The PDK used here is ASAP7 with modified .lib files: the timing, capacitance and power values were changed, while the .lef, .gds and wire RC files are unchanged. All results below are for the modified .lib, and differ from what the original PDK gives.

<file path="src/rtl/kamus_pkg.sv">
// Shared types for the kamus-v data-side load/store path.
package kamus_pkg;

    localparam int KAMUS_XLEN = 32;

    typedef enum logic [1:0] {
        LSU_IDLE,
        LSU_REQ,
        LSU_RESP
    } lsu_state_e;

    typedef enum logic [2:0] {
        MEM_B  = 3'b000,
        MEM_H  = 3'b001,
        MEM_W  = 3'b010,
        MEM_BU = 3'b100,
        MEM_HU = 3'b101
    } mem_size_e;

    typedef struct packed {
        logic                  we;
        logic [KAMUS_XLEN-1:0] addr;
        logic [KAMUS_XLEN-1:0] wdata;
        mem_size_e             size;
    } lsu_req_t;

    // Reserved encodings 011/110/111 fall back to a full-word access.
    function automatic mem_size_e decode_size(input logic [2:0] funct3);
        case (funct3)
            3'b000:  return MEM_B;
            3'b001:  return MEM_H;
            3'b100:  return MEM_BU;
            3'b101:  return MEM_HU;
            default: return MEM_W;
        endcase
    endfunction

endpackage

</file>
<file path="src/rtl/kamus_lsu_align.sv">
// Combinational lane logic: byte enables, store replication, load extract/extend
// and misalignment detection.
module kamus_lsu_align
    import kamus_pkg::*;
#(
    parameter int XLEN = 32
) (
    input  mem_size_e       req_size,
    input  logic [1:0]      req_offset,
    input  logic [XLEN-1:0] req_wdata,
    input  mem_size_e       rsp_size,
    input  logic [1:0]      rsp_offset,
    input  logic [XLEN-1:0] rsp_word,
    output logic [3:0]      be,
    output logic [XLEN-1:0] wdata_rep,
    output logic [XLEN-1:0] ld_data,
    output logic            misaligned
);

    logic [XLEN-1:0] shifted;

    assign shifted = rsp_word >> {rsp_offset, 3'b000};

    // NOTE: every output gets a default first so no path through the case infers a latch.
    always_comb begin
        be         = 4'b1111;
        wdata_rep  = req_wdata;
        misaligned = 1'b0;
        unique case (req_size)
            MEM_B, MEM_BU: begin
                be        = 4'b0001 << req_offset;
                wdata_rep = {(XLEN/8){req_wdata[7:0]}};
            end
            MEM_H, MEM_HU: begin
                be         = 4'b0011 << req_offset;
                wdata_rep  = {(XLEN/16){req_wdata[15:0]}};
                misaligned = req_offset[0];
            end
            default: misaligned = |req_offset;
        endcase
    end

    always_comb begin
        ld_data = shifted;
        unique case (rsp_size)
            MEM_B:   ld_data = {{(XLEN-8){shifted[7]}}, shifted[7:0]};
            MEM_BU:  ld_data = {{(XLEN-8){1'b0}}, shifted[7:0]};
            MEM_H:   ld_data = {{(XLEN-16){shifted[15]}}, shifted[15:0]};
            MEM_HU:  ld_data = {{(XLEN-16){1'b0}}, shifted[15:0]};
            default: ld_data = shifted;
        endcase
    end

endmodule

</file>
<file path="src/rtl/kamus_lsu.sv">
// kamus-v load/store unit: request FSM, bus timeout and payload registers
// between the EX/MEM register and the L1D request/grant/response port.
module kamus_lsu
    import kamus_pkg::*;
#(
    parameter int XLEN           = 32,
    parameter int TIMEOUT_CYCLES = 255
) (
    input  logic            clk_i,
    input  logic            rst_i,
    input  logic            req_valid_i,
    input  logic            l1d_wr_en_i,
    input  logic            load_en_i,
    input  logic [XLEN-1:0] addr_i,
    input  logic [XLEN-1:0] wdata_i,
    input  logic [2:0]      funct3_i,
    output logic            stall_o,
    output logic            done_o,
    output logic [XLEN-1:0] rdata_o,
    output logic            misaligned_o,
    output logic            bus_err_o,
    output logic            mem_req_o,
    output logic            mem_we_o,
    output logic [XLEN-1:0] mem_addr_o,
    output logic [3:0]      mem_be_o,
    output logic [XLEN-1:0] mem_wdata_o,
    input  logic            mem_gnt_i,
    input  logic            mem_rvalid_i,
    input  logic [XLEN-1:0] mem_rdata_i
);

    localparam int CNT_W = (TIMEOUT_CYCLES > 1) ? $clog2(TIMEOUT_CYCLES) : 1;
    localparam logic [CNT_W-1:0] CNT_LAST =
        (TIMEOUT_CYCLES > 0) ? CNT_W'(TIMEOUT_CYCLES - 1) : '0;

    lsu_state_e      state_q, state_d;
    logic [CNT_W-1:0] cnt_q;
    mem_size_e       size_q;
    logic [1:0]      off_q;
    lsu_req_t        req;
    logic            access;
    logic            expire;
    logic            mis;
    logic [3:0]      be;
    logic [XLEN-1:0] wdata_rep;
    logic [XLEN-1:0] ld_data;

    always_comb begin
        req.we    = l1d_wr_en_i;
        req.addr  = addr_i;
        req.wdata = wdata_i;
        req.size  = decode_size(funct3_i);
    end

    assign access = req_valid_i && (l1d_wr_en_i || load_en_i);
    assign expire = (TIMEOUT_CYCLES != 0) && (cnt_q == CNT_LAST);

    kamus_lsu_align #(.XLEN(XLEN)) u_align (
        .req_size   (req.size),
        .req_offset (req.addr[1:0]),
        .req_wdata  (req.wdata),
        .rsp_size   (size_q),
        .rsp_offset (off_q),
        .rsp_word   (mem_rdata_i),
        .be         (be),
        .wdata_rep  (wdata_rep),
        .ld_data    (ld_data),
        .misaligned (mis)
    );

    always_comb begin
        state_d      = state_q;
        stall_o      = 1'b0;
        done_o       = 1'b0;
        misaligned_o = 1'b0;
        bus_err_o    = 1'b0;
        unique case (state_q)
            LSU_IDLE: begin
                if (access && mis) begin
                    misaligned_o = 1'b1;
                end else if (access) begin
                    stall_o = 1'b1;
                    state_d = LSU_REQ;
                end
            end
            LSU_REQ: begin
                stall_o = 1'b1;
                if (expire) begin
                    bus_err_o = 1'b1;
                    state_d   = LSU_IDLE;
                end else if (mem_gnt_i) begin
                    state_d = LSU_RESP;
                end
            end
            LSU_RESP: begin
                // A response landing on the expiry cycle still completes.
                if (mem_rvalid_i) begin
                    done_o  = 1'b1;
                    state_d = LSU_IDLE;
                end else begin
                    stall_o = 1'b1;
                    if (expire) begin
                        bus_err_o = 1'b1;
                        state_d   = LSU_IDLE;
                    end
                end
            end
            default: state_d = LSU_IDLE;
        endcase
    end

    assign rdata_o = (done_o && !mem_we_o) ? ld_data : '0;

    // NOTE: sequential state uses non-blocking assignments so every flop samples pre-edge values.
    always_ff @(posedge clk_i or posedge rst_i) begin
        if (rst_i) begin
            state_q     <= LSU_IDLE;
            cnt_q       <= '0;
            size_q      <= MEM_B;
            off_q       <= 2'b00;
            mem_req_o   <= 1'b0;
            mem_we_o    <= 1'b0;
            mem_addr_o  <= '0;
            mem_be_o    <= 4'b0000;
            mem_wdata_o <= '0;
        end else begin
            state_q <= state_d;

            if (state_d == LSU_IDLE) begin
                cnt_q <= '0;
            end else if (state_q != LSU_IDLE) begin
                cnt_q <= cnt_q + 1'b1;
            end

            if (state_q == LSU_IDLE && state_d == LSU_REQ) begin
                mem_req_o   <= 1'b1;
                mem_we_o    <= req.we;
                mem_addr_o  <= {req.addr[XLEN-1:2], 2'b00};
                mem_be_o    <= be;
                mem_wdata_o <= wdata_rep;
                size_q      <= req.size;
                off_q       <= req.addr[1:0];
            end else if (state_q == LSU_REQ && state_d != LSU_REQ) begin
                mem_req_o <= 1'b0;
            end
        end
    end

endmodule

</file>
<file path="config.mk">
export PLATFORM = asap7
export DESIGN_NAME = kamus_lsu
export DESIGN_NICKNAME = d
export VERILOG_FILES = /design/src/rtl/kamus_pkg.sv /design/src/rtl/kamus_lsu_align.sv /design/src/rtl/kamus_lsu.sv
export SDC_FILE = /design/constraint.sdc
export NUM_CORES = 1
export LEC_CHECK = 0
export BC_NLDM_LIB_FILES = /design/modified/asap7sc7p5t_AO_RVT_FF_nldm_211120.lib /design/modified/asap7sc7p5t_INVBUF_RVT_FF_nldm_220122.lib /design/modified/asap7sc7p5t_OA_RVT_FF_nldm_211120.lib /design/modified/asap7sc7p5t_SIMPLE_RVT_FF_nldm_211120.lib /design/modified/asap7sc7p5t_SEQ_RVT_FF_nldm_220123.lib
export BUFFER_PORTS_ARGS = -buffer_cell BUFx2_ASAP7_75t_R
export CAP_MARGIN = 25
export CORE_MARGIN = 2
export CORE_UTILIZATION = 52
export CORNER = BC
export CTS_CLUSTER_SIZE = 40
export DETAILED_ROUTE_END_ITERATION = 16
export GPL_TIMING_DRIVEN = 0
export PLACE_DENSITY = 0.83
export SYNTH_ARGS = -nofsm -noshare
export SYNTH_HDL_FRONTEND = slang
export SYNTH_SLANG_ARGS = --single-unit
</file>
<file path="constraint.sdc">
# times in ps, capacitances in fF
create_clock -name clk_i -period 410 [get_ports clk_i]
set_clock_uncertainty 10 [all_clocks]
set_input_delay 102.5 -clock clk_i [delete_from_list [all_inputs] [get_ports clk_i]]
set_output_delay 102.5 -clock clk_i [all_outputs]
set_load 3 [all_outputs]
</file>
<file path="asap7_excerpts/config.mk">
# From asap7/config.mk (excerpt)
# The design's config.mk overrides what is set with ?=.
export DONT_USE_CELLS          = *x1p*_ASAP7* *xp*_ASAP7*
export DONT_USE_CELLS          += SDF* ICG*
export IO_PLACER_H             ?= M4
export IO_PLACER_V             ?= M5
export PLACE_DENSITY ?= 0.60
export MIN_ROUTING_LAYER       ?= M2
export MIN_CLK_ROUTING_LAYER   ?= M4
export MAX_ROUTING_LAYER       ?= M7
</file>
<file path="asap7_excerpts/tech.lef">
# From asap7/lef/asap7_tech_1x_201209.lef (excerpt)
LAYER M1
  TYPE ROUTING ;
  DIRECTION VERTICAL ;
  PITCH 0.036 ;
  WIDTH 0.018 ;
END M1
LAYER M2
  TYPE ROUTING ;
  DIRECTION HORIZONTAL ;
  WIDTH 0.018 ;
  PITCH 0.045 0.036 ;
END M2
LAYER M3
  TYPE ROUTING ;
  DIRECTION VERTICAL ;
  PITCH 0.036 ;
  WIDTH 0.018 ;
END M3
LAYER M4
  TYPE ROUTING ;
  DIRECTION HORIZONTAL ;
  PITCH 0.048 ;
  WIDTH 0.024 ;
END M4
LAYER M5
  TYPE ROUTING ;
  DIRECTION VERTICAL ;
  PITCH 0.048 ;
  WIDTH 0.024 ;
END M5
LAYER M6
  TYPE ROUTING ;
  DIRECTION HORIZONTAL ;
  PITCH 0.064 ;
  WIDTH 0.032 ;
END M6
LAYER M7
  TYPE ROUTING ;
  DIRECTION VERTICAL ;
  PITCH 0.064 ;
  WIDTH 0.032 ;
  TYPE ROUTING ;
  DIRECTION VERTICAL ;
END M7
# From asap7/lef/asap7sc7p5t_28_R_1x_220121a.lef (excerpt)
SITE asap7sc7p5t
  CLASS CORE ;
  SIZE 0.054 BY 0.270 ;
END asap7sc7p5t
</file>
<file path="asap7_excerpts/setRC.tcl">
# From asap7/setRC.tcl (excerpt)
# Resistance in kohm and capacitance in fF, per um of wire. Final timing uses extracted values instead.
set_layer_rc -layer M2 -resistance 4.62311E-02 -capacitance 1.84542E-01
set_layer_rc -layer M3 -resistance 3.63251E-02 -capacitance 1.53955E-01
set_layer_rc -layer M4 -resistance 2.03083E-02 -capacitance 1.89434E-01
set_layer_rc -layer M5 -resistance 1.93005E-02 -capacitance 1.71593E-01
set_layer_rc -layer M6 -resistance 1.18619E-02 -capacitance 1.76146E-01
set_layer_rc -layer M7 -resistance 1.25311E-02 -capacitance 1.47030E-01
set_wire_rc -signal -resistance 3.23151E-02 -capacitance 1.73323E-01
set_wire_rc -clock -resistance 5.13971E-02 -capacitance 1.44549E-01
</file>
<file path="asap7_excerpts/modified/cells.lib">
/* modified .lib (not the original values) */
/* An excerpt, not the whole library; the values are the modified ones that the flow read. It holds,
   for a selection of cell families, the type with the most total area after synthesis of run 1. It
   also covers part of the worst setup path after layout of run 1. Delay tables are given for some
   arcs of that path, cut to the rows and columns near its slews and loads. Where several tables fit
   an arc's edges, the slowest sets its delay; tables that set no delay on this path are left out.
   Further tables are examples, with their first few index points only. All files have the units and
   conditions of the first. Other cells, attributes and tables are omitted. */
/* /design/modified/asap7sc7p5t_AO_RVT_FF_nldm_211120.lib (modified) */
library (asap7sc7p5t_AO_RVT_FF_nldm_211120) {
  delay_model : table_lookup;
  capacitive_load_unit (1,ff);
  leakage_power_unit : "1pW";
  time_unit : "1ps";
  voltage_unit : "1V";
  nom_voltage : 0.77;
  lu_table_template (delay_template_7x7_x1) {
    variable_1 : input_net_transition;
    variable_2 : total_output_net_capacitance;
  }
  power_lut_template (power_template_7x7_x1) {
    variable_1 : input_transition_time;
    variable_2 : total_output_net_capacitance;
  }
  cell (AO21x1_ASAP7_75t_R) {
    area : 0.08748;
    leakage_power () {
      value : 77.0942;
    }
    pin (Y) {
      direction : output;
      function : "(A1 * A2) + (B)";
      timing () {
        related_pin : "B";
        timing_sense : positive_unate;
        timing_type : combinational;
        when : "(!A1 * A2)";
        cell_fall (delay_template_7x7_x1) {
          index_1 ("5, 10");
          index_2 ("0.72, 1.44, 2.88");
          values ( \
            "19.7814, 22.6629, 27.6689", \
            "21.2529, 24.1367, 29.1279" \
          );
        }
      }
      internal_power () {
        related_pin : "B";
        when : "(!A1 * !A2)";
        rise_power (power_template_7x7_x1) {
          index_1 ("5, 10, 20");
          index_2 ("0.72, 1.44, 2.88");
          values ( \
            "0.104633, 0.109555, 0.113824", \
            "0.0996089, 0.103659, 0.108078", \
            "0.0966672, 0.100339, 0.105005" \
          );
        }
      }
    }
    pin (A1) {
      direction : input;
      capacitance : 0.638608;
    }
    pin (A2) {
      direction : input;
      capacitance : 0.653198;
    }
    pin (B) {
      direction : input;
      capacitance : 0.653497;
    }
  }
  cell (AO32x1_ASAP7_75t_R) {
    area : 0.11664;
    pin (Y) {
      direction : output;
      function : "(A1 * A2 * A3) + (B1 * B2)";
      timing () {
        related_pin : "B2";
        timing_sense : positive_unate;
        timing_type : combinational;
        when : "(A1 * A2 * !A3 * B1)";
        cell_fall (delay_template_7x7_x1) {
          index_1 ("10, 20");
          index_2 ("0.72, 1.44");
          values ( \
            "29.521, 32.8036", \
            "33.6661, 36.9219" \
          );
        }
      }
    }
    pin (A1) {
      direction : input;
      capacitance : 0.572611;
    }
    pin (A2) {
      direction : input;
      capacitance : 0.483829;
    }
    pin (A3) {
      direction : input;
      capacitance : 0.532971;
    }
    pin (B1) {
      direction : input;
      capacitance : 0.500486;
    }
    pin (B2) {
      direction : input;
      capacitance : 0.456382;
    }
  }
}
/* /design/modified/asap7sc7p5t_INVBUF_RVT_FF_nldm_220122.lib (modified) */
library (asap7sc7p5t_INVBUF_RVT_FF_nldm_211120) {
  lu_table_template (delay_template_7x7_x1) {
    variable_1 : input_net_transition;
    variable_2 : total_output_net_capacitance;
  }
  cell (BUFx2_ASAP7_75t_R) {
    area : 0.0729;
    leakage_power () {
      value : 93.0671;
    }
    pin (Y) {
      direction : output;
      function : "A";
    }
    pin (A) {
      direction : input;
      capacitance : 0.605894;
    }
  }
  cell (BUFx6f_ASAP7_75t_R) {
    area : 0.1458;
    pin (Y) {
      direction : output;
      function : "A";
      timing () {
        related_pin : "A";
        timing_sense : positive_unate;
        timing_type : combinational;
        cell_fall (delay_template_7x7_x1) {
          index_1 ("5, 10, 20, 40");
          index_2 ("2.88, 5.76");
          values ( \
            "14.2278, 16.2175", \
            "16.3054, 18.2806", \
            "20.0575, 22.0633", \
            "25.4427, 27.5598" \
          );
        }
      }
    }
    pin (A) {
      direction : input;
      capacitance : 1.39982;
    }
  }
  cell (INVx1_ASAP7_75t_R) {
    area : 0.04374;
    leakage_power () {
      value : 27.0714;
    }
    pin (Y) {
      direction : output;
      function : "!A";
      timing () {
        related_pin : "A";
        timing_sense : negative_unate;
        timing_type : combinational;
        cell_rise (delay_template_7x7_x1) {
          index_1 ("5, 10, 20");
          index_2 ("0.72, 1.44, 2.88");
          values ( \
            "5.76583, 7.9582, 12.2512", \
            "7.40664, 9.8251, 14.0988", \
            "9.7287, 12.9412, 18.0032" \
          );
        }
      }
    }
    pin (A) {
      direction : input;
      capacitance : 0.574321;
    }
  }
}
/* /design/modified/asap7sc7p5t_OA_RVT_FF_nldm_211120.lib (modified) */
library (asap7sc7p5t_OA_RVT_FF_nldm_211120) {
  lu_table_template (delay_template_7x7_x1) {
    variable_1 : input_net_transition;
    variable_2 : total_output_net_capacitance;
  }
  power_lut_template (power_template_7x7_x1) {
    variable_1 : input_transition_time;
    variable_2 : total_output_net_capacitance;
  }
  cell (OA21x2_ASAP7_75t_R) {
    area : 0.10206;
    leakage_power () {
      value : 94.7144;
    }
    pin (Y) {
      direction : output;
      function : "(A1 * B) + (A2 * B)";
      timing () {
        related_pin : "A2";
        timing_sense : positive_unate;
        timing_type : combinational;
        cell_fall (delay_template_7x7_x1) {
          index_1 ("5, 10, 20");
          index_2 ("1.44, 2.88");
          values ( \
            "18.0732, 20.7321", \
            "19.5681, 22.1724", \
            "22.7779, 25.395" \
          );
        }
      }
      internal_power () {
        related_pin : "B";
        when : "(!A1 * A2)";
        rise_power (power_template_7x7_x1) {
          index_1 ("5, 10, 20");
          index_2 ("1.44, 2.88, 5.76");
          values ( \
            "0.159192, 0.166559, 0.174768", \
            "0.154866, 0.161744, 0.17039", \
            "0.151379, 0.156301, 0.159333" \
          );
        }
      }
    }
    pin (A1) {
      direction : input;
      capacitance : 0.488502;
    }
    pin (A2) {
      direction : input;
      capacitance : 0.512307;
    }
    pin (B) {
      direction : input;
      capacitance : 0.502694;
    }
  }
}
/* /design/modified/asap7sc7p5t_SIMPLE_RVT_FF_nldm_211120.lib (modified) */
library (asap7sc7p5t_SIMPLE_RVT_FF_nldm_250407) {
  lu_table_template (delay_template_7x7) {
    variable_1 : input_net_transition;
    variable_2 : total_output_net_capacitance;
  }
  cell (AND2x2_ASAP7_75t_R) {
    area : 0.08748;
    cell_leakage_power : 69.456;
    leakage_power () {
      value : 69.456;
    }
    pin (Y) {
      direction : output;
      function : "(A * B)";
    }
    pin (A) {
      direction : input;
      capacitance : 0.565527;
    }
    pin (B) {
      direction : input;
      capacitance : 0.577011;
    }
  }
  cell (AND2x4_ASAP7_75t_R) {
    area : 0.1458;
    pin (Y) {
      direction : output;
      function : "(A * B)";
      timing () {
        related_pin : "B";
        timing_sense : positive_unate;
        timing_type : combinational;
        cell_fall (delay_template_7x7) {
          index_1 ("5, 10, 20");
          index_2 ("2.88, 5.76");
          values ( \
            "10.1914, 11.8793", \
            "11.4449, 13.13", \
            "13.8208, 15.5057" \
          );
        }
      }
    }
    pin (A) {
      direction : input;
      capacitance : 1.12829;
    }
    pin (B) {
      direction : input;
      capacitance : 1.0873;
    }
  }
  cell (NAND2x1_ASAP7_75t_R) {
    area : 0.08748;
    cell_leakage_power : 75.2135;
    leakage_power () {
      value : 75.2135;
    }
    pin (Y) {
      direction : output;
      function : "(!A) + (!B)";
      timing () {
        related_pin : "A";
        timing_sense : negative_unate;
        timing_type : combinational;
        cell_rise (delay_template_7x7) {
          index_1 ("5, 10, 20");
          index_2 ("0.72, 1.44");
          values ( \
            "8.53043, 10.7329", \
            "10.3334, 12.549", \
            "13.5237, 16.16" \
          );
        }
      }
    }
    pin (A) {
      direction : input;
      capacitance : 1.12214;
    }
    pin (B) {
      direction : input;
      capacitance : 1.12377;
    }
  }
  cell (NOR2x1_ASAP7_75t_R) {
    area : 0.08748;
    cell_leakage_power : 24.3126;
    leakage_power () {
      value : 24.3126;
    }
    pin (Y) {
      direction : output;
      function : "(!A * !B)";
      timing () {
        related_pin : "A";
        timing_sense : negative_unate;
        timing_type : combinational;
        cell_rise (delay_template_7x7) {
          index_1 ("5, 10, 20");
          index_2 ("0.72, 1.44");
          values ( \
            "6.38392, 8.16131", \
            "7.53061, 9.36473", \
            "9.00791, 11.1947" \
          );
        }
      }
    }
    pin (A) {
      direction : input;
      capacitance : 1.15481;
    }
    pin (B) {
      direction : input;
      capacitance : 1.17044;
    }
  }
  cell (OR2x2_ASAP7_75t_R) {
    area : 0.08748;
    cell_leakage_power : 74.7593;
    leakage_power () {
      value : 74.7593;
    }
    pin (Y) {
      direction : output;
      function : "(A) + (B)";
    }
    pin (A) {
      direction : input;
      capacitance : 0.551154;
    }
    pin (B) {
      direction : input;
      capacitance : 0.54916;
    }
  }
  cell (OR2x6_ASAP7_75t_R) {
    area : 0.17496;
    pin (Y) {
      direction : output;
      function : "(A) + (B)";
      timing () {
        related_pin : "A";
        timing_sense : positive_unate;
        timing_type : combinational;
        cell_fall (delay_template_7x7) {
          index_1 ("5, 10, 20");
          index_2 ("2.88, 5.76, 11.52");
          values ( \
            "19.8894, 22.1139, 25.7256", \
            "21.5508, 23.7698, 27.383", \
            "24.9915, 27.1949, 30.7965" \
          );
        }
      }
    }
    pin (A) {
      direction : input;
      capacitance : 1.06844;
    }
    pin (B) {
      direction : input;
      capacitance : 1.06388;
    }
  }
  cell (TIEHIx1_ASAP7_75t_R) {
    area : 0.04374;
    cell_leakage_power : 0.631338;
    leakage_power () {
      value : 0.631338;
    }
    pin (H) {
      direction : output;
      function : "1";
    }
  }
  cell (XOR2x2_ASAP7_75t_R) {
    area : 0.16038;
    cell_leakage_power : 138.794;
    leakage_power () {
      value : 138.794;
    }
    pin (Y) {
      direction : output;
      function : "(A * !B) + (!A * B)";
      timing () {
        related_pin : "A";
        timing_sense : non_unate;
        timing_type : combinational;
        cell_rise (delay_template_7x7) {
          index_1 ("5, 10, 20");
          index_2 ("1.44, 2.88");
          values ( \
            "30.2775, 33.666", \
            "32.2007, 35.5947", \
            "35.5456, 38.9424" \
          );
        }
      }
    }
    pin (A) {
      direction : input;
      capacitance : 0.926118;
    }
    pin (B) {
      direction : input;
      capacitance : 1.00602;
    }
  }
}
/* /design/modified/asap7sc7p5t_SEQ_RVT_FF_nldm_220123.lib (modified) */
library (asap7sc7p5t_SEQ_RVT_FF_nldm_220123) {
  lu_table_template (delay_template_7x7) {
    variable_1 : input_net_transition;
    variable_2 : total_output_net_capacitance;
  }
  power_lut_template (passive_power_template_7x1) {
    variable_1 : input_transition_time;
  }
  cell (DFFASRHQNx1_ASAP7_75t_R) {
    area : 0.37908;
    leakage_power () {
      value : 133.47;
    }
    pin (QN) {
      direction : output;
      function : "IQN";
      timing () {
        related_pin : "CLK";
        timing_sense : non_unate;
        timing_type : rising_edge;
        cell_fall (delay_template_7x7) {
          index_1 ("20, 40");
          index_2 ("0.72, 1.44, 2.88, 5.76");
          values ( \
            "53.1138, 58.2061, 66.4288, 78.949", \
            "58.509, 63.5969, 71.8077, 84.338" \
          );
        }
      }
    }
    pin (CLK) {
      direction : input;
      capacitance : 0.49812;
      internal_power () {
        when : "(!D * !RESETN * !SETN * !QN)";
        rise_power (passive_power_template_7x1) {
          index_1 ("5, 10, 20");
          values ( \
            "0.377985, 0.372516, 0.367218" \
          );
        }
      }
    }
    pin (D) {
      direction : input;
      capacitance : 0.617195;
    }
    pin (RESETN) {
      direction : input;
      capacitance : 0.79488;
    }
    pin (SETN) {
      direction : input;
      capacitance : 1.15282;
    }
    ff (IQN,IQNN) {
      clear : "!SETN";
      clocked_on : "CLK";
      next_state : "!D";
      preset : "!RESETN";
    }
  }
}
</file>
The following results are with the modified .lib, not the original.
; ---- Use of the excerpt's cells after synthesis of run 1
[synth_cells_by_type]
columns = cell_type, count, total_area_um2
row1 = DFFASRHQNx1, 83, 31.464
row2 = OA21x2, 58, 5.919
row3 = AO21x1, 59, 5.161
row4 = AND2x2, 53, 4.636
row5 = OR2x2, 52, 4.549
row6 = INVx1, 87, 3.805
row7 = BUFx2, 40, 2.916
row8 = NAND2x1, 31, 2.712
row9 = XOR2x2, 3, 0.481
row10 = BUFx6f, 3, 0.437
row11 = NOR2x1, 5, 0.437
row12 = AO32x1, 2, 0.233
row13 = TIEHIx1, 1, 0.044
row14 = other types (17), 112, 12.422
row15 = all cells, 589, 75.218

; ---- Worst setup path after layout of run 1, arc by arc
; Loads are pin plus wire capacitance. Wire resistance can move a delay away from a plain table lookup.
[layout_path_start]
kind = reg2out
launch_clk_at_ps = 58.6
[layout_arcs]
columns = cell_type, arc, edges, input_wire_delay_ps, input_transition_ps, fanout, load_cap_fF, arc_delay_ps, t_out_ps
row1 = DFFASRHQNx1, CLK -> QN, rise -> fall, 0.0, 21.8, 2, 2.62, 65.3, 123.9
row2 = BUFx6f, A -> Y, fall -> fall, 0.2, 33.6, 4, 3.49, 24.1, 148.2
row3 = AND2x4, B -> Y, fall -> fall, 0.2, 9.0, 2, 1.89, 10.6, 159.0
row4 = AO21x1, B -> Y, fall -> fall, 0.1, 4.5, 2, 1.29, 21.9, 181.0
row5 = AO32x1, B2 -> Y, fall -> fall, 0.1, 13.8, 1, 1.34, 33.8, 214.9
row6 = OR2x6, A -> Y, fall -> fall, 0.2, 16.0, 8, 7.28, 26.3, 241.3
row7 = BUFx6f, A -> Y, fall -> fall, 0.8, 14.4, 5, 3.41, 18.2, 260.4
row8 = OA21x2, A2 -> Y, fall -> fall, 0.5, 8.1, 1, 1.61, 19.2, 280.1
row9 = BUFx6f, A -> Y, fall -> fall, 0.2, 9.2, 1, 3.27, 16.1, 296.4
[layout_capture]
t_arrival_ps = 296.8
t_required_ps = 297.5
setup_slack_ps = 0.7

The following results are with the modified .lib, not the original.
==> impl_metrics.env, run 1 <==
export IMPL_worstMarginPinSlew_ps=91.1
export IMPL_crit_top_cell="BUFx6f"
export IMPL_diodes=0
export IMPL_synthCells=589
export IMPL_netlist_area_um2=75.2
export IMPL_regToRegSetupSlack_ps=118
export IMPL_max_stage_delay_ps=65
export IMPL_grt_pass1_vias=6235
export IMPL_design_area_um2=101
export IMPL_dr_pass1_iters=3
export IMPL_slowest_stage="DFFASRHQNx1"
export IMPL_vdd_drop_max_uv=5090
export IMPL_ys_warn_count=1
export IMPL_clock_sinks=83
export IMPL_multi_input_area_um2=36.1
export IMPL_dieArea_um2=257
export IMPL_dpl_hpwl_um=1850
export IMPL_clock_power_share=0.138
export IMPL_grt_ovfl_total=0
export IMPL_r2r_end="cnt_q[4]$_DFFE_PP0P_"
export IMPL_worstReg2RegStart="state_q[0]$_DFF_PP0_"
export IMPL_register_area_um2=31.5
export IMPL_start_kind="flip-flop"
export IMPL_clkLatencyLatePin_ps=60
export IMPL_ctsHtreeMaxLevel=3
export IMPL_finalWorstPathRequiredPeriod_ps=409
export IMPL_synth_most_common_cell="INVx1"
export IMPL_ys_ff_latch=83
export IMPL_cts_tree="built"
export IMPL_syn2layout_area_growth_pct=34.3
export IMPL_p_switching_w=0.000555
export IMPL_core_um2=139
export IMPL_power_leakage_nw=50.8
export IMPL_track_usage=0.102
export IMPL_hold_slack_ps=40.1
export IMPL_cts_clk_slew_worst_paths_ps=25
export IMPL_power_internal_w=0.000891
export IMPL_io_buffers=209
export IMPL_io_pins=212
export IMPL_ys_types=30
export IMPL_routedWlPerCell_um=2.24
export IMPL_start_util=0.543
export IMPL_slew_headroom=0.715
export IMPL_layout_nets=1003
export IMPL_period_share=0.998
export IMPL_ys_seq_area_frac=0.418
export IMPL_rsz0062_at_grt="yes"
export IMPL_setup_slack_ps=0.704
export IMPL_avgViaCountPerCell=6.69
export IMPL_yosysTopAreaCellShare=0.418
export IMPL_grt_start_max_net_pins=37
export IMPL_rr_worst_depth=7
export IMPL_grt_pass1_wl_um=3380
export IMPL_yosys_area_top_type="DFFASRHQNx1"
export IMPL_final_setup_tns_ps=0
export IMPL_finalSetupViolCount=0
export IMPL_p_comb_frac=0.482
export IMPL_sw_frac_of_total=0.384
export IMPL_sequentialPowerShare=0.380
export IMPL_synthArstFlopShare=1.00
export IMPL_via_count=6605
export IMPL_cts_buffers=9
export IMPL_cts_buffer_depth=2
export IMPL_critPathCaptureType="output pin"
export IMPL_drt_total_wl_um=2210
export IMPL_post_dp_cell_area_um2=97.2
export IMPL_path_class="reg2out"
export IMPL_root_buffer="BUFx4"
export IMPL_ys_dominant_reg_cell="DFFASRHQNx1"
export IMPL_fmax_mhz=2440
export IMPL_core_rowCount=43
export IMPL_dp_slack_ps=-5.71
export IMPL_fp_dieH_um=16.0
export IMPL_avgSynthCellArea_um2=0.128
export IMPL_final_antenna_net_count=0
export IMPL_synthTopCellsByCount="INVx1 (87), DFFASRHQNx1 (83), AO21x1 (59), OA21x2 (58), AND2x2 (53)"
export IMPL_ctsHoldBuffers=0
export IMPL_status="completed"
export IMPL_hold_path_class="in2async"
export IMPL_maxCapViolCount=0
export IMPL_finalHoldViolCount=0
export IMPL_finalMaxSlewViolations=0
export IMPL_drc=0
export IMPL_required_ps=298
export IMPL_worstPathCellList="BUFx6f > AND2x4 > AO21x1 > AO32x1 > OR2x6 > BUFx6f > OA21x2 > BUFx6f"
export IMPL_power_per_cell_area_nw_per_um2=14300
export IMPL_drt_iter0_drc=207
export IMPL_synthTopCellsByArea="DFFASRHQNx1 (42%), OA21x2 (7.9%), AO21x1 (6.9%)"
export IMPL_worstPathMaxFanout=8
export IMPL_fillers=731
export IMPL_gp_congestion=0.585
export IMPL_drive_above_1_share=0.540
export IMPL_worstPathArrival_ps=297
export IMPL_die_x_um=16.0
==> power groups by stage <==
stage	Clock, W	Sequential (W)	Combinational [W]
floorplan	0	0.000557	0.000490
global placement	0	0.000563	0.000663
detailed placement	0	0.000562	0.000675
CTS	0.000201	0.000550	0.000687
global route	0.000210	0.000554	0.000731
finish	0.000200	0.000549	0.000697
==> worst max path at each step <==
stage,to,slack (ps),start
3_3_place_gp,stall_o,-5,req_valid_i
6_report,rdata_o[21],0.7,off_q[1]$_DFFE_PP0P_
4_1_cts,rdata_o[21],-0.7,off_q[1]$_DFFE_PP0P_
5_1_grt,rdata_o[21],-10,off_q[1]$_DFFE_PP0P_
3_5_place_dp,stall_o,-6,req_valid_i
2_1_floorplan,stall_o,38,req_valid_i
==> cell usage in the layout, fill, tap and decap left out, types with 2 or more instances in the layout <==
| cell | netlist | final |
|---|---|---|
| AO32x1 | 2 | 2 |
| TIEHIx1 | 1 | 83 |
| BUFx4 | 0 | 9 |
| AO22x1 | 9 | 9 |
| OR2x2 | 52 | 51 |
| OR5x1 | 2 | 2 |
| AND3x1 | 18 | 18 |
| BUFx3 | 3 | 9 |
| BUFx2 | 40 | 233 |
| OR4x1 | 2 | 2 |
| NOR2x1 | 5 | 5 |
| OR3x1 | 5 | 5 |
| NAND2x1 | 31 | 31 |
| BUFx16f | 0 | 2 |
| AO21x1 | 59 | 59 |
| OA211x2 | 37 | 37 |
| XOR2x2 | 3 | 3 |
| AOI21x1 | 20 | 20 |
| OAI21x1 | 4 | 4 |
| OA21x2 | 58 | 58 |
| BUFx6f | 3 | 17 |
| AND4x1 | 4 | 4 |
| INVx4 | 0 | 3 |
| DFFASRHQNx1 | 83 | 83 |
| AND2x2 | 53 | 52 |
| BUFx8 | 0 | 2 |
| INVx1 | 87 | 85 |
| INVx2 | 1 | 3 |
| TIELOx1 | 1 | 2 |
==> routing by layer <==
layer  vias to the layer above  wire (um)  GRT usage
M6                           0          0          0
M1                        2451          -          -
M5                           0        197     0.0540
M3                         533       1030      0.198
M2                        3477        704      0.202
M7                           -          0          0
M4                         144        284     0.0462
==> worst max-delay path, delay by kind of cell (launching register included) <==
kind | cells | cell delay, ps
compound gates | 3 | 75
flops | 1 | 65
buf+inv | 3 | 58
simple gates | 2 | 37
==> cells by family (layout without fill, tap and decap cells) <==
group	Yosys count	in the layout	synth area share
flops	83	83	0.418
simple gates	174	174	0.205
buf+inv	136	366	0.103
compound gates	191	191	0.266
other cells	2	85	0.00116
xor+xnor	3	3	0.00640
==> per-stage QoR <==
| step | std cells | util | power [W] |
|---|---|---|---|
| 2_1_floorplan | 672 | - | 0.00105 |
| 3_3_place_gp | 967 | 0.697 | 0.00123 |
| 3_5_place_dp | 969 | 0.702 | 0.00124 |
| 4_1_cts | 985 | 0.725 | 0.00144 |
| 5_1_grt | 988 | 0.729 | 0.00150 |
| 6_report | 988 | 0.729 | 0.00145 |
==> registers in the layout, indices dropped and copies added, names as in the netlist <==
register,count
cnt_q,8
mem_addr_o,30
mem_be_o,4
mem_req_o,1
mem_wdata_o,32
mem_we_o,1
off_q,2
size_q,3
state_q,2
==> area by class of cell <==
class / count / area share
buffer: 43 / 0.0357
clock buffer: 12 / 0.0169
clock inverter: 4 / 0.00578
inverter: 88 / 0.0386
multi-input combinational: 368 / 0.357
sequential: 83 / 0.312
tap: 86 / 0.0248
tie: 85 / 0.0368
timing repair buffer: 219 / 0.172
==> timing repair <==
item | in CTS | in global routing
resized for setup | 26 | 10
pin swaps | 3 | 5
endpoints found under the setup margin | 25 | 28
gates cloned | 1 | 1
setup buffers | 4 | 2
No activity file was read; power rests on OpenSTA's default activity.
==> inputs of run 2 (changes only) <==
--- a/config.mk
+++ b/config.mk
@@ -9,12 +9,12 @@
 export BUFFER_PORTS_ARGS = -buffer_cell BUFx2_ASAP7_75t_R
 export CAP_MARGIN = 25
 export CORE_MARGIN = 2
-export CORE_UTILIZATION = 52
+export CORE_UTILIZATION = 43
 export CORNER = BC
 export CTS_CLUSTER_SIZE = 40
 export DETAILED_ROUTE_END_ITERATION = 16
 export GPL_TIMING_DRIVEN = 0
-export PLACE_DENSITY = 0.83
+export PLACE_DENSITY = 0.71
 export SYNTH_ARGS = -nofsm -noshare
 export SYNTH_HDL_FRONTEND = slang
 export SYNTH_SLANG_ARGS = --single-unit
The following results are with the modified .lib, not the original.
==> run 2 against run 1 <==
Routed wire length decreased by 0.45%. Worst setup slack improved by 0.89 ps. Hold slack improved by 0.63 ps. First-iteration DRC count decreased by 17%. Final cell count increased by 1.1%. Via count decreased by 2.9%. Maximum frequency increased by 0.22%. Register-to-register slack improved by 2 ps. Largest cell class unchanged.
==> impl_metrics.env, run 2 (same netlist as run 1, synthesis figures left out) <==
export IMPL_crit_top_cell="BUFx6f"
export IMPL_start_util=0.442
export IMPL_rsz0062_at_grt="yes"
export IMPL_grt_pass1_wl_um=3330
export IMPL_die_x_um=17.2
export IMPL_drc=0
export IMPL_drt_iter0_drc=171
export IMPL_finalWorstPathRequiredPeriod_ps=408
export IMPL_avgViaCountPerCell=6.42
export IMPL_io_buffers=209
export IMPL_maxCapViolCount=0
export IMPL_worstPathCellList="BUFx6f > AND2x4 > AO21x1 > AO32x1 > OR2x6 > BUFx6f > OA21x2 > BUFx6f"
export IMPL_finalNonFillerCells=999
export IMPL_status="completed"
export IMPL_clkLatencyLatePin_ps=61
export IMPL_root_buffer="BUFx4"
export IMPL_grt_start_max_net_pins=37
export IMPL_worstMarginPinSlew_ps=84.1
export IMPL_dieArea_um2=297
export IMPL_period_share=0.996
export IMPL_ctsHoldBuffers=0
export IMPL_max_stage_delay_ps=65
export IMPL_layout_common_cells="BUFx2 (231), INVx1 (87), DFFASRHQNx1 (83), TIEHIx1 (83), AO21x1 (59)"
export IMPL_finalMaxSlewViolations=0
export IMPL_dp_cells=979
export IMPL_power_leakage_nw=50.6
export IMPL_vdd_drop_max_uv=2850
export IMPL_cts_buffers=9
export IMPL_fillers=1043
export IMPL_io_pins=212
export IMPL_required_ps=298
export IMPL_worstPathMaxFanout=8
export IMPL_critPathCaptureType="output pin"
export IMPL_fmax_mhz=2450
export IMPL_final_antenna_net_count=0
export IMPL_design_area_um2=101
export IMPL_track_usage=0.0884
export IMPL_grt_ovfl_total=0
export IMPL_core_rowCount=48
export IMPL_layout_nets=1004
export IMPL_routedWlPerCell_um=2.21
export IMPL_drive_above_1_share=0.538
export IMPL_cts_tree="built"
export IMPL_core_um2=170
export IMPL_path_class="reg2out"
export IMPL_largest_register_ffs=32
export IMPL_ctsHtreeMaxLevel=3
export IMPL_dr_pass1_iters=4
export IMPL_cts_clk_slew_worst_paths_ps=23
export IMPL_finalSetupViolCount=0
export IMPL_register_area_um2=31.5
export IMPL_via_count=6416
export IMPL_final_common_cell="BUFx2"
export IMPL_dpl_hpwl_um=1820
export IMPL_top_regs="mem_wdata_o (32), mem_addr_o (30), cnt_q (8)"
export IMPL_worstPathArrival_ps=296
export IMPL_cts_buffer_depth=2
export IMPL_fp_dieH_um=17.2
export IMPL_hold_path_class="in2async"
export IMPL_drt_total_wl_um=2200
export IMPL_finalHoldViolCount=0
export IMPL_clock_sinks=83
export IMPL_syn2layout_area_growth_pct=34.1
export IMPL_largest_register="mem_wdata_o"
export IMPL_rr_worst_depth=7
export IMPL_slew_headroom=0.737
export IMPL_slowest_stage="DFFASRHQNx1"
export IMPL_power_per_cell_area_nw_per_um2=14100
export IMPL_diodes=0
export IMPL_post_dp_cell_area_um2=97.5
export IMPL_multi_input_area_um2=36.1
export IMPL_start_kind="flip-flop"
export IMPL_grt_pass1_vias=5954
export IMPL_gp_congestion=0.590
## run 2: worst paths after layout
path / startpoint / end / slack (ps)
worst min register to register: mem_wdata_o[13]$_DFFE_PP0P_ / mem_wdata_o[13]$_DFFE_PP0P_ / 42
worst max register to register: state_q[0]$_DFF_PP0_ / cnt_q[4]$_DFFE_PP0P_ / 120
worst min-delay path: rst_i / mem_addr_o[20]$_DFFE_PP0P_ / 41
worst max-delay path: off_q[1]$_DFFE_PP0P_ / rdata_o[30] / 2
max in group asynchronous: rst_i / mem_wdata_o[21]$_DFFE_PP0P_ / 276
min in group clk_i: mem_wdata_o[13]$_DFFE_PP0P_ / mem_wdata_o[13]$_DFFE_PP0P_ / 42
## run 2: cell type report
cell class | count | area share
clock inverter | 5 | 0.00376
clock buffer | 11 | 0.0132
sequential | 83 | 0.312
timing repair buffer | 219 | 0.173
tap | 96 | 0.0277
multi-input combinational | 368 | 0.358
buffer | 44 | 0.0370
inverter | 88 | 0.0386
tie | 85 | 0.0368
## run 2: what timing repair did
| item | in CTS | in global routing |
|---|---|---|
| cloned | 2 | 0 |
| setup endpoints to repair | 33 | 26 |
| pin swaps | 3 | 5 |
| endpoints found under the hold margin | 0 | 0 |
| resized for setup | 34 | 8 |
| setup buffers | 6 | 0 |
## run 2: power breakdown
group	internal, W	total [W]	switching, W
clock	0.0000673	0.000176	0.000109
sequential	0.000497	0.000547	0.0000502
combinational	0.000308	0.000697	0.000389
total	0.000872	0.00142	0.000548
## run 2: worst max-delay path: cells and delay by family (launching register included)
family,cells,cell delay (ps)
DFF,1,65
buffers and inverters,3,59
AOI/OAI and AO/OA,3,73
and+or+nand+nor,2,37
## run 2: per-layer routing
| layer | wire [um] | GRT usage | part of all wire |
|---|---|---|---|
| M6 | 0 | 0 | 0 |
| M5 | 225 | 0.0591 | 0.10 |
| M2 | 794 | 0.185 | 0.36 |
| M7 | 0 | 0 | 0 |
| M3 | 946 | 0.159 | 0.43 |
| M4 | 236 | 0.0349 | 0.11 |
## run 2: through the flow
| stage | hold WS (ps) | util | power (W) | worst slack, ps | TNS [ps] |
|---|---|---|---|---|---|
| 2_1_floorplan | 40.4 | - | 0.00105 | 37.9 | 0 |
| 3_3_place_gp | 41.8 | 0.570 | 0.00123 | -6.35 | -6.35 |
| 3_5_place_dp | 42.0 | 0.574 | 0.00124 | -6.63 | -6.63 |
| 4_1_cts | 38.5 | 0.592 | 0.00142 | -1.48 | -1.53 |
| 5_1_grt | 37.8 | 0.593 | 0.00147 | -10.4 | -113 |
| 6_report | 40.7 | 0.593 | 0.00142 | 1.60 | 0 |
==> inputs of run 3 (changes only) <==
--- a/config.mk
+++ b/config.mk
@@ -15,6 +15,7 @@
 export DETAILED_ROUTE_END_ITERATION = 16
 export GPL_TIMING_DRIVEN = 0
 export PLACE_DENSITY = 0.71
+export SETUP_SLACK_MARGIN = 15.0
 export SYNTH_ARGS = -nofsm -noshare
 export SYNTH_HDL_FRONTEND = slang
 export SYNTH_SLANG_ARGS = --single-unit
The following results are with the modified .lib, not the original.
==> run 3 against run 2 <==
The flow now finishes with violations (negative setup slack). Worst setup slack got worse by 9.2 ps. Via count rose by 0.72%. Sequential share of layout area fell by 0.66 points. Routed wire length rose by 0.82%. Flip-flop and latch count did not move. First-iteration DRC count fell by 22%. Combinational power rose by 3.0%. Clock power barely moved. Register-to-register slack improved by 17 ps. Die area did not move. Design area rose by 2.2%. Core utilization rose by 1.3 points. Critical endpoint unchanged.
==> impl_metrics.env, run 3 (same netlist as run 1, synthesis figures left out) <==
export IMPL_sw_frac_of_total=0.384
export IMPL_avgViaCountPerCell=6.37
export IMPL_core_rowCount=48
export IMPL_register_area_um2=31.5
export IMPL_core_um2=170
export IMPL_critPathLaunch="off_q[1]$_DFFE_PP0P_"
export IMPL_worstPathMaxFanout=8
export IMPL_largest_register="mem_wdata_o"
export IMPL_required_ps=298
export IMPL_fmax_mhz=2390
export IMPL_start_kind="flip-flop"
export IMPL_io_pins=212
export IMPL_dr_pass1_iters=4
export IMPL_cts_buffers=9
export IMPL_drive_above_1_share=0.546
export IMPL_crit_buf_inv=4
export IMPL_track_usage=0.0893
export IMPL_layout_nets=1019
export IMPL_power_leakage_nw=53.9
export IMPL_cts_buffer_depth=2
export IMPL_ctsHtreeMaxLevel=3
export IMPL_drt_total_wl_um=2220
export IMPL_io_buffers=209
export IMPL_worstReg2RegStart="state_q[0]$_DFF_PP0_"
export IMPL_hold_path_class="in2async"
export IMPL_period_share=1.02
export IMPL_cts_tree="built"
export IMPL_final_common_cell="BUFx2"
export IMPL_final_antenna_net_count=0
export IMPL_worstPathCellList="BUFx6f > AND2x4 > AO211x2 > OA211x2 > BUFx6f > OR2x6 > BUFx6f > OA21x2 > BUFx6f"
export IMPL_violations="negative setup slack"
export IMPL_finalSetupViolCount=17
export IMPL_clock_sinks=83
export IMPL_vdd_drop_max_uv=2830
export IMPL_setup_slack_ps=-7.58
export IMPL_drc=0
export IMPL_worstPathArrival_ps=305
export IMPL_m2_length_um=802
export IMPL_via_count=6462
export IMPL_grt_pass1_wl_um=3360
export IMPL_grt_ovfl_total=0
export IMPL_sequentialPowerShare=0.380
export IMPL_maxCapViolCount=0
export IMPL_utilization=0.606
export IMPL_max_stage_delay_ps=65
export IMPL_clock_power_share=0.122
export IMPL_wl_m4_um=234
export IMPL_slew_headroom=0.737
export IMPL_post_dp_cell_area_um2=97.5
export IMPL_design_area_um2=103
export IMPL_clkLatencyLatePin_ps=60
export IMPL_top_regs="mem_wdata_o (32), mem_addr_o (30), cnt_q (8)"
export IMPL_power_internal_w=0.000887
export IMPL_p_comb_frac=0.499
export IMPL_worstMarginPinSlew_ps=84.3
export IMPL_drt_iter0_drc=134
export IMPL_fillers=1025
export IMPL_critPathCaptureType="output pin"
export IMPL_p_switching_w=0.000554
export IMPL_layout_common_cells="BUFx2 (221), INVx1 (87), DFFASRHQNx1 (83), TIEHIx1 (83), AO21x1 (59)"
export IMPL_cp_top_family="buffers and inverters"
export IMPL_finalHoldViolCount=0
export IMPL_slowest_stage="DFFASRHQNx1"
export IMPL_power_per_cell_area_nw_per_um2=14000
export IMPL_fp_dieH_um=17.2
export IMPL_ctsHoldBuffers=0
export IMPL_grt_start_max_net_pins=37
export IMPL_routedWlPerCell_um=2.19
export IMPL_die_x_um=17.2
export IMPL_cts_clk_slew_worst_paths_ps=24
export IMPL_largest_register_ffs=32
export IMPL_rsz0062_at_grt="yes"
export IMPL_dieArea_um2=297
export IMPL_finalWorstPathRequiredPeriod_ps=418
export IMPL_dr_wl_m3_um=960
export IMPL_gp_congestion=0.590
export IMPL_start_util=0.442
export IMPL_diodes=0
export IMPL_path_class="reg2out"
export IMPL_multi_input_area_um2=36.1
export IMPL_finalMaxSlewViolations=0
export IMPL_syn2layout_area_growth_pct=37.0
export IMPL_root_buffer="BUFx4"
export IMPL_crit_top_cell="BUFx6f"
export IMPL_grt_pass1_vias=5985
export IMPL_dpl_hpwl_um=1820
export IMPL_status="complete, but fails checks"
## run 3: changes by cell type in the layout (fill, tap and decap cells not counted), sizes merged
| cell | delta |
|---|---|
| BUF | +15 |
## run 3: power by group through the flow
stage	Combinational (W)	Clock [W]	Sequential [W]
floorplan	0.000490	0	0.000557
global placement	0.000671	0	0.000563
detailed placement	0.000675	0	0.000561
CTS	0.000713	0.000177	0.000547
global route	0.000756	0.000185	0.000552
finish	0.000718	0.000175	0.000547
## run 3: metrics by stage
step	worst slack [ps]	power, W	setup TNS (ps)	instances	hold slack (ps)
2_1_floorplan	37.9	0.00105	0	672	40.4
3_3_place_gp	-6.35	0.00123	-6.35	977	41.8
3_5_place_dp	-6.63	0.00124	-6.63	979	42.0
4_1_cts	-9.79	0.00144	-150	1003	38.5
5_1_grt	-17.1	0.00149	-295	1014	37.8
6_report	-7.58	0.00144	-99.8	1014	41.1
## run 3: path summary, 6_finish.rpt
check                                               to  slack (ps)  cells after the start
setup / recovery                           rdata_o[30]          -8                      9
hold / removal              mem_addr_o[21]$_DFFE_PP0P_          41                      2
setup reg to reg                  cnt_q[4]$_DFFE_PP0P_         137                      7
hold reg to reg            mem_wdata_o[13]$_DFFE_PP0P_          42                      1
max in group asynchronous  mem_wdata_o[30]$_DFFE_PP0P_         275                      3
min in group clk_i         mem_wdata_o[13]$_DFFE_PP0P_          42                      1
## run 3: area by class of cell
class | instances | share of cell area
plain buffers | 47 | 0.0414
clock buffers | 11 | 0.0129
clock inverters | 5 | 0.00368
inverters | 88 | 0.0380
multi-input cells | 368 | 0.350
flip-flops and latches | 83 | 0.305
well taps | 96 | 0.0272
tie cells | 85 | 0.0361
repair buffers | 231 | 0.185
## run 3: repair_timing
action | CTS | global route
gates resized for setup | 65 | 5
pin swaps | 8 | 3
endpoints found under the hold margin | 0 | 0
gates cloned | 2 | 0
setup endpoints to repair | 33 | 33
setup buffers | 7 | 11
## run 3: per-layer routing
layer	track usage	up-vias	part of all wire
M2	0.187	3391	0.36
M7	0	-	0
M6	0	0	0
M1	-	2483	-
M3	0.161	437	0.43
M4	0.0347	149	0.11
M5	0.0589	2	0.10
